==> src/rtl/fp_pkg.sv <==
// Shared constants, operation encodings and the packed 24-bit float type
// used by the fp_std add/sub/max/min pipe.
package fp_pkg;

  localparam int FP_EXP_W = 8;
  localparam int FP_MAN_W = 15;
  localparam int FP_BIAS  = 127;

  localparam logic [1:0] FP_OP_ADD = 2'b00;
  localparam logic [1:0] FP_OP_MAX = 2'b01;
  localparam logic [1:0] FP_OP_MIN = 2'b10;

  typedef struct packed {
    logic                sign;
    logic [FP_EXP_W-1:0] exp;
    logic [FP_MAN_W-1:0] frac;
  } fp24_t;

  // Stage-0 register bank contents handed to fp_std_1
  typedef struct packed {
    logic [3:0]          op;
    logic                max_sign;
    logic                min_sign;
    logic [FP_EXP_W-1:0] max_exp;
    logic [16:0]         add_man;
    logic [15:0]         sub_man;
    logic [23:0]         max_res;
    logic [23:0]         min_res;
    logic [23:0]         result;
  } fp_std_0_out_t;

  function automatic logic [FP_MAN_W:0] fp_man(input fp24_t v);
    return {(v.exp != {FP_EXP_W{1'b0}}), v.frac};
  endfunction

endpackage

==> src/rtl/fp_align_shift.sv <==
// Combinational 16-bit mantissa right shifter; shifts of 16 or more
// saturate to zero. Truncating, no guard/sticky bits.
module fp_align_shift (
  input  logic [15:0] man_i,
  input  logic [7:0]  shift_i,
  output logic [15:0] man_o
);

  // Saturating logical right shift
  always_comb begin
    man_o = 16'h0000;
    if (shift_i >= 8'd16) begin
      man_o = 16'h0000;
    end else begin
      man_o = man_i >> shift_i[3:0];
    end
  end

endmodule

==> src/rtl/fp_std_0.sv <==
// First stage of the 24-bit float add/sub/max/min pipe: unpack, magnitude
// order, align, raw sum/difference and signed max/min into a stallable register.
module fp_std_0
  import fp_pkg::*;
#(
  parameter int WIDTH = 24
) (
  input  logic             clk_i,
  input  logic             rst_i,
  input  logic             valid_i,
  input  logic             stall_i,
  input  logic [3:0]       op_i,
  input  logic [WIDTH-1:0] a_i,
  input  logic [WIDTH-1:0] b_i,
  output logic             valid_o,
  output logic [3:0]       op_o,
  output logic             max_sign_o,
  output logic             min_sign_o,
  output logic [7:0]       max_exponent_o,
  output logic [16:0]      add_result_mantissa_o,
  output logic [15:0]      sub_result_mantissa_o,
  output logic [WIDTH-1:0] max_result_o,
  output logic [WIDTH-1:0] min_result_o,
  output logic [WIDTH-1:0] result_o
);

  fp24_t         a_s, b_s, bn_s, max_op_s, min_op_s;
  logic          a_is_max_s;
  logic [7:0]    exp_diff_s;
  logic [15:0]   max_man_s, min_man_s, aligned_min_s;
  fp_std_0_out_t out_d, out_q;
  logic          valid_d, valid_q;

  assign a_s  = a_i;
  assign b_s  = b_i;

  // Unpack, magnitude ordering and signed max/min selection
  always_comb begin
    bn_s       = b_s;
    bn_s.sign  = b_s.sign ^ ((op_i[1:0] == FP_OP_ADD) & op_i[2]);
    a_is_max_s = ({a_s.exp, a_s.frac} >= {b_s.exp, b_s.frac});
    if (a_is_max_s) begin
      max_op_s = a_s;
      min_op_s = bn_s;
    end else begin
      max_op_s = bn_s;
      min_op_s = a_s;
    end
    max_man_s  = fp_man(max_op_s);
    min_man_s  = fp_man(min_op_s);
    exp_diff_s = max_op_s.exp - min_op_s.exp;

    out_d          = '{default: 1'b0};
    out_d.op       = op_i;
    out_d.max_sign = max_op_s.sign;
    out_d.min_sign = min_op_s.sign;
    out_d.max_exp  = max_op_s.exp;
    out_d.add_man  = {1'b0, max_man_s} + {1'b0, aligned_min_s};
    out_d.sub_man  = max_man_s - aligned_min_s;
    out_d.result   = a_s;
    // Raw (un-negated) b; both-negative case inverts the magnitude order
    if (a_s == b_s) begin
      out_d.max_res = a_s;
      out_d.min_res = a_s;
    end else if (a_s.sign != b_s.sign) begin
      out_d.max_res = a_s.sign ? b_s : a_s;
      out_d.min_res = a_s.sign ? a_s : b_s;
    end else if (!a_s.sign) begin
      out_d.max_res = a_is_max_s ? a_s : b_s;
      out_d.min_res = a_is_max_s ? b_s : a_s;
    end else begin
      out_d.max_res = a_is_max_s ? b_s : a_s;
      out_d.min_res = a_is_max_s ? a_s : b_s;
    end
    valid_d = valid_i;
  end

  fp_align_shift u_align (
    .man_i   (min_man_s),
    .shift_i (exp_diff_s),
    .man_o   (aligned_min_s)
  );

  // Pipeline register: reset wins over stall, stall holds everything
  always_ff @(posedge clk_i) begin
    if (rst_i) begin
      out_q   <= '{default: 1'b0};
      valid_q <= 1'b0;
    end else if (!stall_i) begin
      out_q   <= out_d;
      valid_q <= valid_d;
    end else begin
      out_q   <= out_q;
      valid_q <= valid_q;
    end
  end

  assign valid_o               = valid_q;
  assign op_o                  = out_q.op;
  assign max_sign_o            = out_q.max_sign;
  assign min_sign_o            = out_q.min_sign;
  assign max_exponent_o        = out_q.max_exp;
  assign add_result_mantissa_o = out_q.add_man;
  assign sub_result_mantissa_o = out_q.sub_man;
  assign max_result_o          = out_q.max_res;
  assign min_result_o          = out_q.min_res;
  assign result_o              = out_q.result;

endmodule

==> config.mk <==
export PLATFORM = ihp-sg13g2
export DESIGN_NAME = fp_std_0
export DESIGN_NICKNAME = d
export VERILOG_FILES = /design/src/rtl/fp_pkg.sv /design/src/rtl/fp_align_shift.sv /design/src/rtl/fp_std_0.sv
export SDC_FILE = /design/constraint.sdc
export NUM_CORES = 1
export LEC_CHECK = 0
export ABC_AREA = 1
export ABC_CLOCK_PERIOD_IN_PS = 4900
export BUFFER_PORTS_ARGS = -buffer_cell sg13g2_buf_2
export CAP_MARGIN = 20
export CORE_ASPECT_RATIO = 1.4
export CORE_MARGIN = 20
export CORE_UTILIZATION = 35
export CTS_CLUSTER_DIAMETER = 150
export DETAILED_ROUTE_END_ITERATION = 7
export REMOVE_ABC_BUFFERS = 1
export SETUP_SLACK_MARGIN = 0.2
export SYNTH_ARGS = -nofsm -noshare
export SYNTH_HDL_FRONTEND = slang
export SYNTH_SLANG_ARGS = --single-unit
==> constraint.sdc <==
create_clock -name clk_i -period 4.9 [get_ports clk_i]
set_input_delay 0.98 -clock clk_i [delete_from_list [all_inputs] [get_ports clk_i]]
set_output_delay 0.98 -clock clk_i [all_outputs]
set_load 0.02 [all_outputs]
==> out/results.txt, run 1 <==
outcome -> complete, but fails checks
failing checks -> fanout limit
CTS tree -> built
Fin. Hold Viols -> 0
Final HPWL DP -> 35600 µm
Die Wd -> 218 µm
Main synth FF type -> dfrbpq_1
count of input and output buffers -> 175
most numerous cell on the critical path -> nand2_2
top-area cell type share of the netlist area -> 37.8%
fin. max-slew vios -> 0
max-fanout violation count -> 1
cell family with most CP delay -> simple AND/OR/NAND/NOR gates
register area share after synthesis -> 37.8%
DRT Wirelength -> 43500 µm
DRC -> 0
Fin Hold WS -> 0.290 ns
Sequential Area -> 5830 µm²
routability congestion estimate from global placement -> 0.519
CP Data Required Time -> 5.15 ns
grt total ovfl -> 0
# clock sinks -> 119
Well Taps -> 0
via count -> 9687
Max Fclk -> 230 MHz
Initial Utilization -> 35.5%
CP bufs+invs -> 5
Hold WC Path Type -> flop to flop
global-route wire length before repair -> 65400 µm
Setup violations, final -> 0
num rows -> 65
worst stage delay on the critical path -> 0.15 ns
Syn Inst Count -> 1230
post-route insts no fill -> 1639
fraction of layout cells with a size suffix above 1 -> 17.8%
FILL cells -> 2797
die height -> 289 µm
root buffer cell -> buf_8
average wire per standard cell -> 26.6 µm
io pins -> 176
Worst Clk Skew -> 0 ns
mapped cell area -> 15400 µm²
WL Metal3 -> 18000 µm
Tightest Pin Transition -> 0.420 ns
setup TNS -> 0 ns
crit start category -> primary input
RSZ-0062 raised after global routing -> false
1st-iter DRT viols -> 608
slowest CP cell -> buf_4
area of the multi-input gates -> 8220 µm²
placed insts -> 1574
Seq cells post-synth -> 119
Reg clk slew, reported paths -> 0.02 ns
CORE AREA -> 43500 µm²
Metal2 wire length -> 23000 µm
gr usage total -> 9.07%
Yosys warnings -> 1
Leakage -> 1570 nW
crit path DAT -> 4.59 ns
synth top area cells -> dfrbpq_1 (38%), o21ai_1 (12%), nand2_1 (9.4%), a21oi_1 (9.2%), nor2_1 (5.6%)
top post-synthesis cells by count -> o21ai_1 (202), nand2_1 (200), a21oi_1 (156), nor2_1 (120), dfrbpq_1 (119)
NumNets Final -> 1688
die area -> 62800 µm²
Syn-to-layout area delta -> 28.4%
number of diodes -> 0
Num CTS Buffers -> 49
Max IR drop VDD -> 11800 µV
crit end category -> flop
fin crit share -> 88.7%
Tmin final -> 4.34 ns
post-synthesis cell type count -> 34
top-count cell post-synth -> o21ai_1
Clock Path Buffers -> 3
path type of the worst setup path -> primary input to flop
Metal4 wire length -> 2470 µm
worst skew pair latency -> 0.37 ns
largest net degree at the start of global routing -> 17
CTS H-Tree Depth -> 5
Crit Path Max Fanout -> 8
mean area per synthesized cell -> 12.6 µm²
# hold bufs at CTS -> 0
Max-Cap Viols -> 0
Rel. slew slack -> 83.3%
power per standard cell area -> 175 nW/µm²
largest area contributor in the netlist -> dfrbpq_1
antenna violations before repair -> 0
vias in the first global route -> 9480
Post-DRT Antenna Nets -> 0
Via-to-Cell Ratio -> 5.91
first-pass detailed-route iteration total -> 5
final timing paths:
| kind | start | end | slack (ns) | cells past startpoint |
|---|---|---|---|---|
| worst min-delay path | valid_o$_SDFFE_PP0N_ | valid_o$_SDFFE_PP0N_ | 0.29 | 2 |
| worst max-delay path | a_i[18] | add_result_mantissa_o[15]$_SDFFE_PP0N_ | 0.56 | 51 |
| worst max register to register | add_result_mantissa_o[0]$_SDFFE_PP0N_ | add_result_mantissa_o[0]$_SDFFE_PP0N_ | 4.25 | 2 |
| worst min register to register | valid_o$_SDFFE_PP0N_ | valid_o$_SDFFE_PP0N_ | 0.29 | 2 |
layout by cell type (no fill, tap or decap), types with 2 or more instances in the layout:
cell	n
a21o_1	3
a21oi_1	156
a21oi_2	3
a221oi_1	42
a22oi_1	9
and2_1	3
and3_1	2
buf_1	127
buf_16	16
buf_2	182
buf_8	37
dfrbpq_1	119
inv_1	126
inv_2	6
nand2_1	200
nand2_2	37
nand2b_1	14
nand3_1	57
nor2_1	120
nor2_2	4
nor2b_1	5
nor3_1	8
nor3_2	2
o21ai_1	202
tiehi	119
xnor2_1	25
xor2_1	7
layout make-up:
| class | count | share of cell area (%) |
|---|---|---|
| Timing Repair Buffer | 314 | 13.5 |
| Multi-Input combinational cell | 906 | 41.4 |
| Tie cell | 119 | 4.36 |
| Clock buffer | 49 | 7.59 |
| Clock inverter | 9 | 0.247 |
| Sequential cell | 119 | 29.4 |
| Inverter | 123 | 3.43 |
worst register-to-register path, delay by kind of cell (launching register included):
family / cells / stage delay [ns]
AO/OA/AOI/OAI: 2 / 0.29
flip-flops: 1 / 0.21
what timing repair did:
| action | 4_1_cts | 5_1_grt |
|---|---|---|
| resized for setup | 0 | 4 |
| setup endpoints to repair | 0 | 8 |
| setup buffers | 0 | 7 |
where the power goes:
part | internal, mW | switching [mW]
Clock | 0.972 | 0.401
Sequential | 1.41 | 0.0272
Combinational | 0.222 | 0.434
Total | 2.60 | 0.862
per-stage QoR:
step | cell area [µm²] | utilization, % | setup slack, ns | total power, mW
2_1_floorplan | 15600 | - | -0.338 | 1.85
3_3_place_gp | 18200 | 41.8 | 0.0793 | 2.09
3_5_place_dp | 18200 | 41.8 | 0.00780 | 2.10
4_1_cts | 19800 | 45.4 | 0.406 | 3.48
5_1_grt | 19800 | 45.6 | 0.202 | 3.61
6_report | 19800 | 45.6 | 0.555 | 3.47
routing by layer:
| layer | up-vias | track usage [%] | part of all wire [%] |
|---|---|---|---|
| Metal5 | - | 0 | 0 |
| Metal4 | 0 | 0.493 | 5.7 |
| Metal3 | 306 | 13.3 | 41 |
| Metal2 | 4447 | 23.7 | 53 |
| Metal1 | 4934 | - | - |
state kept, by name, indices dropped and copies added, names as in the netlist:
| register | cells |
|---|---|
| valid_o | 1 |
| sub_result_mantissa_o | 15 |
| op_o | 4 |
| max_exponent_o | 8 |
| max_result_o | 24 |
| add_result_mantissa_o | 17 |
| min_result_o | 24 |
| max_sign_o | 1 |
| min_sign_o | 1 |
| result_o | 24 |
cell families after synthesis:
logic type	after synthesis	share of synthesized area (%)
flip-flops	119	37.8
XOR/XNOR	32	3.01
AO/OA/AOI/OAI	415	26.1
multiplexers	1	0.117
buffers and inverters	204	9.05
AND/OR/NAND/NOR	458	23.9
other	1	0.0470
No activity file was read; power rests on OpenSTA's default activity.
==> inputs of run 2 (changes only) <==
--- a/config.mk
+++ b/config.mk
@@ -14,8 +14,10 @@
 export CORE_UTILIZATION = 35
 export CTS_CLUSTER_DIAMETER = 150
 export DETAILED_ROUTE_END_ITERATION = 7
+export MAX_ROUTING_LAYER = Metal4
 export REMOVE_ABC_BUFFERS = 1
 export SETUP_SLACK_MARGIN = 0.2
+export SLEW_MARGIN = 15
 export SYNTH_ARGS = -nofsm -noshare
 export SYNTH_HDL_FRONTEND = slang
 export SYNTH_SLANG_ARGS = --single-unit
==> out/results.txt, run 2 (synthesis gave the netlist of run 1 again) <==
num rows -> 65
worst skew pair latency -> 0.37 ns
io pins -> 176
fin. max-slew vios -> 0
final non-filler cell area -> 19800 µm²
via count -> 9684
NumNets Final -> 1688
DRT Wirelength -> 43600 µm
Critical R2R Capture -> add_result_mantissa_o[0]$_SDFFE_PP0N_
routing usage on Metal4 -> 0.520%
average wire per standard cell -> 26.6 µm
FF-to-FF Start -> add_result_mantissa_o[0]$_SDFFE_PP0N_
largest net degree at the start of global routing -> 17
WL Metal3 -> 18000 µm
failing checks -> fanout limit
power per standard cell area -> 175 nW/µm²
max-fanout violation count -> 1
count of input and output buffers -> 175
slowest CP cell -> nand3_1
cell family with most CP delay -> simple AND/OR/NAND/NOR gates
CP bufs+invs -> 4
Leakage -> 1570 nW
gr usage total -> 12.6%
outcome -> complete, but fails checks
DRC -> 0
most frequent cells in the layout -> o21ai_1 (202), nand2_1 (200), buf_2 (182)
global-route wire length before repair -> 65500 µm
Tmin final -> 4.33 ns
Max-Cap Viols -> 0
Metal2 global-route usage -> 23.7%
Metal3 GRT Util -> 13.3%
Max Fclk -> 231 MHz
vias in the first global route -> 9546
Rel. slew slack -> 84.6%
die area -> 62800 µm²
RSZ-0062 raised after global routing -> false
Post-DRT Antenna Nets -> 0
Syn-to-layout area delta -> 28.4%
Metal4 wire length -> 2290 µm
Worst Clk Skew -> 0 ns
Crit Path Max Fanout -> 8
R2R setup slack -> 4.18 ns
commonest non-fill, non-tap cell in the layout -> o21ai_1
Initial Utilization -> 35.5%
WHS Path Cells -> 2
CTS H-Tree Depth -> 5
crit end category -> flop
CP Data Required Time -> 5.15 ns
worst stage delay on the critical path -> 0.26 ns
Metal2 wire length -> 23300 µm
Well Taps -> 0
worst reg-to-reg path cell count -> 2
WHS Endpoint -> valid_o$_SDFFE_PP0N_
number of diodes -> 0
antenna violations before repair -> 0
Tightest Pin Transition -> 0.385 ns
grt peak-use layer -> Metal2
CTS tree -> built
fraction of layout cells with a size suffix above 1 -> 17.8%
Pwr Total -> 3.46 mW
Clock Path Buffers -> 3
most numerous cell on the critical path -> nand2_2
Worst path depth -> 45
Via-to-Cell Ratio -> 5.91
Max IR drop VDD -> 11800 µV
Area after DPL -> 18200 µm²
fin crit share -> 88.5%
# clock sinks -> 119
crit path DAT -> 4.58 ns
Fin. Hold Viols -> 0
die height -> 289 µm
crit start category -> primary input
routability congestion estimate from global placement -> 0.643
Reg clk slew, reported paths -> 0.02 ns
Num CTS Buffers -> 49
grt total ovfl -> 0
1st-iter DRT viols -> 627
root buffer cell -> buf_8
path type of the worst setup path -> primary input to flop
Die Wd -> 218 µm
first-pass detailed-route iteration total -> 5
Final HPWL DP -> 35600 µm
hold_sp -> valid_o$_SDFFE_PP0N_
Hold WC Path Type -> flop to flop
Setup violations, final -> 0
CORE AREA -> 43500 µm²
# hold bufs at CTS -> 0
run 2: cell counts in the layout (fill, tap and decap cells not counted):
Identical to the previous run, type by type.
run 2: stage by stage:
| step | std cells | setup WS, ns | setup TNS, ns | utilization [%] | hold WS, ns |
|---|---|---|---|---|---|
| after floorplan | 1267 | -0.338 | -2.05 | - | 0.331 |
| after global placement | 1574 | 0.0793 | 0 | 41.8 | 0.281 |
| after detailed placement | 1574 | 0.00780 | 0 | 41.8 | 0.287 |
| after CTS | 1632 | 0.406 | 0 | 45.4 | 0.295 |
| after global routing | 1639 | 0.202 | 0 | 45.6 | 0.305 |
| final | 1639 | 0.566 | 0 | 45.6 | 0.290 |
run 2: layer usage:
layer	share of wire, %	up-vias
Metal2	53	4447
Metal5	0	-
Metal1	-	4929
Metal4	5.2	0
Metal3	41	308
run 2: final cells by class:
type,count,area [µm²]
Clock buffer,49,1500
Clock inverter,9,49.0
Fill cell,2797,23700
Inverter,123,680
Multi-Input combinational cell,906,8220
Sequential cell,119,5830
Tie cell,119,864
Timing Repair Buffer,314,2680
run 2: worst reg2reg max path: cells and delay by family, from the launching register on:
family,cells,stage delay [ns]
compound gates,2,0.36
flops,1,0.21
run 2: worst max path at each step:
stage / startpoint / end / slack [ns]
6_report: a_i[12] / add_result_mantissa_o[15]$_SDFFE_PP0N_ / 0.57
5_1_grt: a_i[18] / sub_result_mantissa_o[14]$_SDFFE_PP0N_ / 0.20
4_1_cts: a_i[17] / add_result_mantissa_o[15]$_SDFFE_PP0N_ / 0.41
3_5_place_dp: a_i[17] / add_result_mantissa_o[15]$_SDFFE_PP0N_ / 0.008
3_3_place_gp: a_i[17] / sub_result_mantissa_o[14]$_SDFFE_PP0N_ / 0.08
2_1_floorplan: b_i[17] / add_result_mantissa_o[15]$_SDFFE_PP0N_ / -0.34
run 2: power by group:
| group | internal (mW) | total, mW | switching, mW |
|---|---|---|---|
| clock | 0.972 | 1.37 | 0.398 |
| sequential | 1.41 | 1.44 | 0.0270 |
| combinational | 0.222 | 0.655 | 0.433 |
run 2: what timing repair did:
item | CTS | global route
setup buffers | 0 | 7
endpoints found under the setup margin | 0 | 8
gates resized for setup | 0 | 4
==> inputs of run 3 (changes only) <==
--- a/config.mk
+++ b/config.mk
@@ -8,13 +8,13 @@
 export ABC_AREA = 1
 export ABC_CLOCK_PERIOD_IN_PS = 4900
 export BUFFER_PORTS_ARGS = -buffer_cell sg13g2_buf_2
-export CAP_MARGIN = 20
 export CORE_ASPECT_RATIO = 1.4
 export CORE_MARGIN = 20
 export CORE_UTILIZATION = 35
 export CTS_CLUSTER_DIAMETER = 150
 export DETAILED_ROUTE_END_ITERATION = 7
 export MAX_ROUTING_LAYER = Metal4
+export RECOVER_POWER = 50
 export REMOVE_ABC_BUFFERS = 1
 export SETUP_SLACK_MARGIN = 0.2
 export SLEW_MARGIN = 15
==> out/results.txt, run 3 (synthesis gave the netlist of run 1 again) <==
via count -> 9697
DRC -> 0
worst reg-to-reg path cell count -> 2
Hold WC Path Type -> flop to flop
Clock Path Buffers -> 3
DRT Wirelength -> 43500 µm
grt total ovfl -> 0
die height -> 289 µm
CORE AREA -> 43500 µm²
routability congestion estimate from global placement -> 0.643
Syn-to-layout area delta -> 27.1%
Well Taps -> 0
most frequent cells in the layout -> buf_1 (232), o21ai_1 (202), nand2_1 (200)
WHS Path Cells -> 2
Metal2 wire length -> 23100 µm
Critical R2R Capture -> add_result_mantissa_o[0]$_SDFFE_PP0N_
Max Fclk -> 230 MHz
Fin. Hold Viols -> 0
Rel. slew slack -> 84.6%
fin. max-slew vios -> 0
average wire per standard cell -> 26.5 µm
# hold bufs at CTS -> 0
Finished Core Util -> 45.1%
CTS H-Tree Depth -> 5
1st-iter DRT viols -> 614
WL Metal3 -> 18100 µm
number of diodes -> 0
Max IR drop VDD -> 11800 µV
root buffer cell -> buf_8
gr usage total -> 12.6%
Max-Cap Viols -> 0
Tightest Pin Transition -> 0.387 ns
worst skew pair latency -> 0.37 ns
R2R setup slack -> 4.16 ns
commonest non-fill, non-tap cell in the layout -> buf_1
slowest CP cell -> nand3_1
# clock sinks -> 119
outcome -> complete, but fails checks
Fin Hold WS -> 0.287 ns
start point of the critical path -> a_i[12]
crit start category -> primary input
antenna violations before repair -> 0
Sequential Area -> 5830 µm²
crit end category -> flop
RSZ-0062 raised after global routing -> false
max-fanout violation count -> 1
crit path to -> add_result_mantissa_o[15]$_SDFFE_PP0N_
Via-to-Cell Ratio -> 5.92
Tmin final -> 4.34 ns
area of the multi-input gates -> 8220 µm²
fin crit share -> 88.6%
num rows -> 65
crit path DAT -> 4.59 ns
largest net degree at the start of global routing -> 17
Worst Clk Skew -> 0 ns
failing checks -> fanout limit
CP Data Required Time -> 5.15 ns
Die Wd -> 218 µm
Final HPWL DP -> 35600 µm
Setup violations, final -> 0
most numerous cell on the critical path -> nand2_2
power per standard cell area -> 176 nW/µm²
io pins -> 176
Metal4 wire length -> 2330 µm
path type of the worst setup path -> primary input to flop
Num CTS Buffers -> 49
fraction of layout cells with a size suffix above 1 -> 11.3%
first-pass detailed-route iteration total -> 5
Crit Path Max Fanout -> 8
CTS tree -> built
vias in the first global route -> 9546
count of input and output buffers -> 175
NumNets Final -> 1688
Leakage -> 1570 nW
Post-DRT Antenna Nets -> 0
die area -> 62800 µm²
FF-to-FF Start -> add_result_mantissa_o[0]$_SDFFE_PP0N_
FILL cells -> 2846
Initial Utilization -> 35.5%
worst stage delay on the critical path -> 0.26 ns
global-route wire length before repair -> 65500 µm
Reg clk slew, reported paths -> 0.02 ns
## run 3: changes by cell type in the layout (fill, tap and decap cells not counted)
cell / change
buf_1: +105
buf_2: -105
## run 3: worst min path at each step
stage / start / end / slack (ns)
finish: valid_o$_SDFFE_PP0N_ / valid_o$_SDFFE_PP0N_ / 0.29
global route: op_o[2]$_SDFFE_PP0N_ / op_o[2]$_SDFFE_PP0N_ / 0.30
CTS: valid_o$_SDFFE_PP0N_ / valid_o$_SDFFE_PP0N_ / 0.30
detailed placement: valid_o$_SDFFE_PP0N_ / valid_o$_SDFFE_PP0N_ / 0.29
global placement: op_o[2]$_SDFFE_PP0N_ / op_o[2]$_SDFFE_PP0N_ / 0.28
floorplan: op_o[2]$_SDFFE_PP0N_ / op_o[2]$_SDFFE_PP0N_ / 0.33
## run 3: worst max-delay path: cells and delay by family
| kind | cells | cell delay [ns] |
|---|---|---|
| AO/OA/AOI/OAI | 4 | 0.45 |
| XOR/XNOR | 1 | 0.11 |
| buffers and inverters | 4 | 0.40 |
| AND/OR/NAND/NOR | 36 | 2.67 |
## run 3: routing by layer
| layer | global-route usage [%] | vias to the layer above | share of wire, % |
|---|---|---|---|
| Metal1 | - | 4933 | - |
| Metal2 | 23.7 | 4459 | 53 |
| Metal4 | 0.520 | 0 | 5.4 |
| Metal3 | 13.3 | 305 | 42 |
| Metal5 | - | - | 0 |
## run 3: what timing repair did
item                                    CTS  global route
gates resized for setup                   0             4
setup buffers                             0             7
endpoints found under the setup margin    0             8
## run 3: layout make-up
type / count / share of cell area, %
timing repair buffer: 314 / 12.7
inverter: 123 / 3.47
sequential: 119 / 29.7
multi-input combinational: 906 / 41.8
clock buffer: 49 / 7.66
clock inverter: 9 / 0.250
tie: 119 / 4.40
## run 3: where the power goes
part	internal (mW)	total (mW)	switching (mW)
clock	0.972	1.37	0.398
sequential	1.41	1.44	0.0262
combinational	0.208	0.641	0.433
## run 3: metrics by stage
step / std cells / total power [mW] / TNS (ns) / setup WS (ns) / cell area [µm²]
floorplan: 1267 / 1.85 / -2.05 / -0.338 / 15600
global placement: 1574 / 2.09 / 0 / 0.0793 / 18200
detailed placement: 1574 / 2.10 / 0 / 0.00780 / 18200
CTS: 1632 / 3.48 / 0 / 0.406 / 19800
global route: 1639 / 3.60 / 0 / 0.202 / 19600
finish: 1639 / 3.45 / 0 / 0.558 / 19600
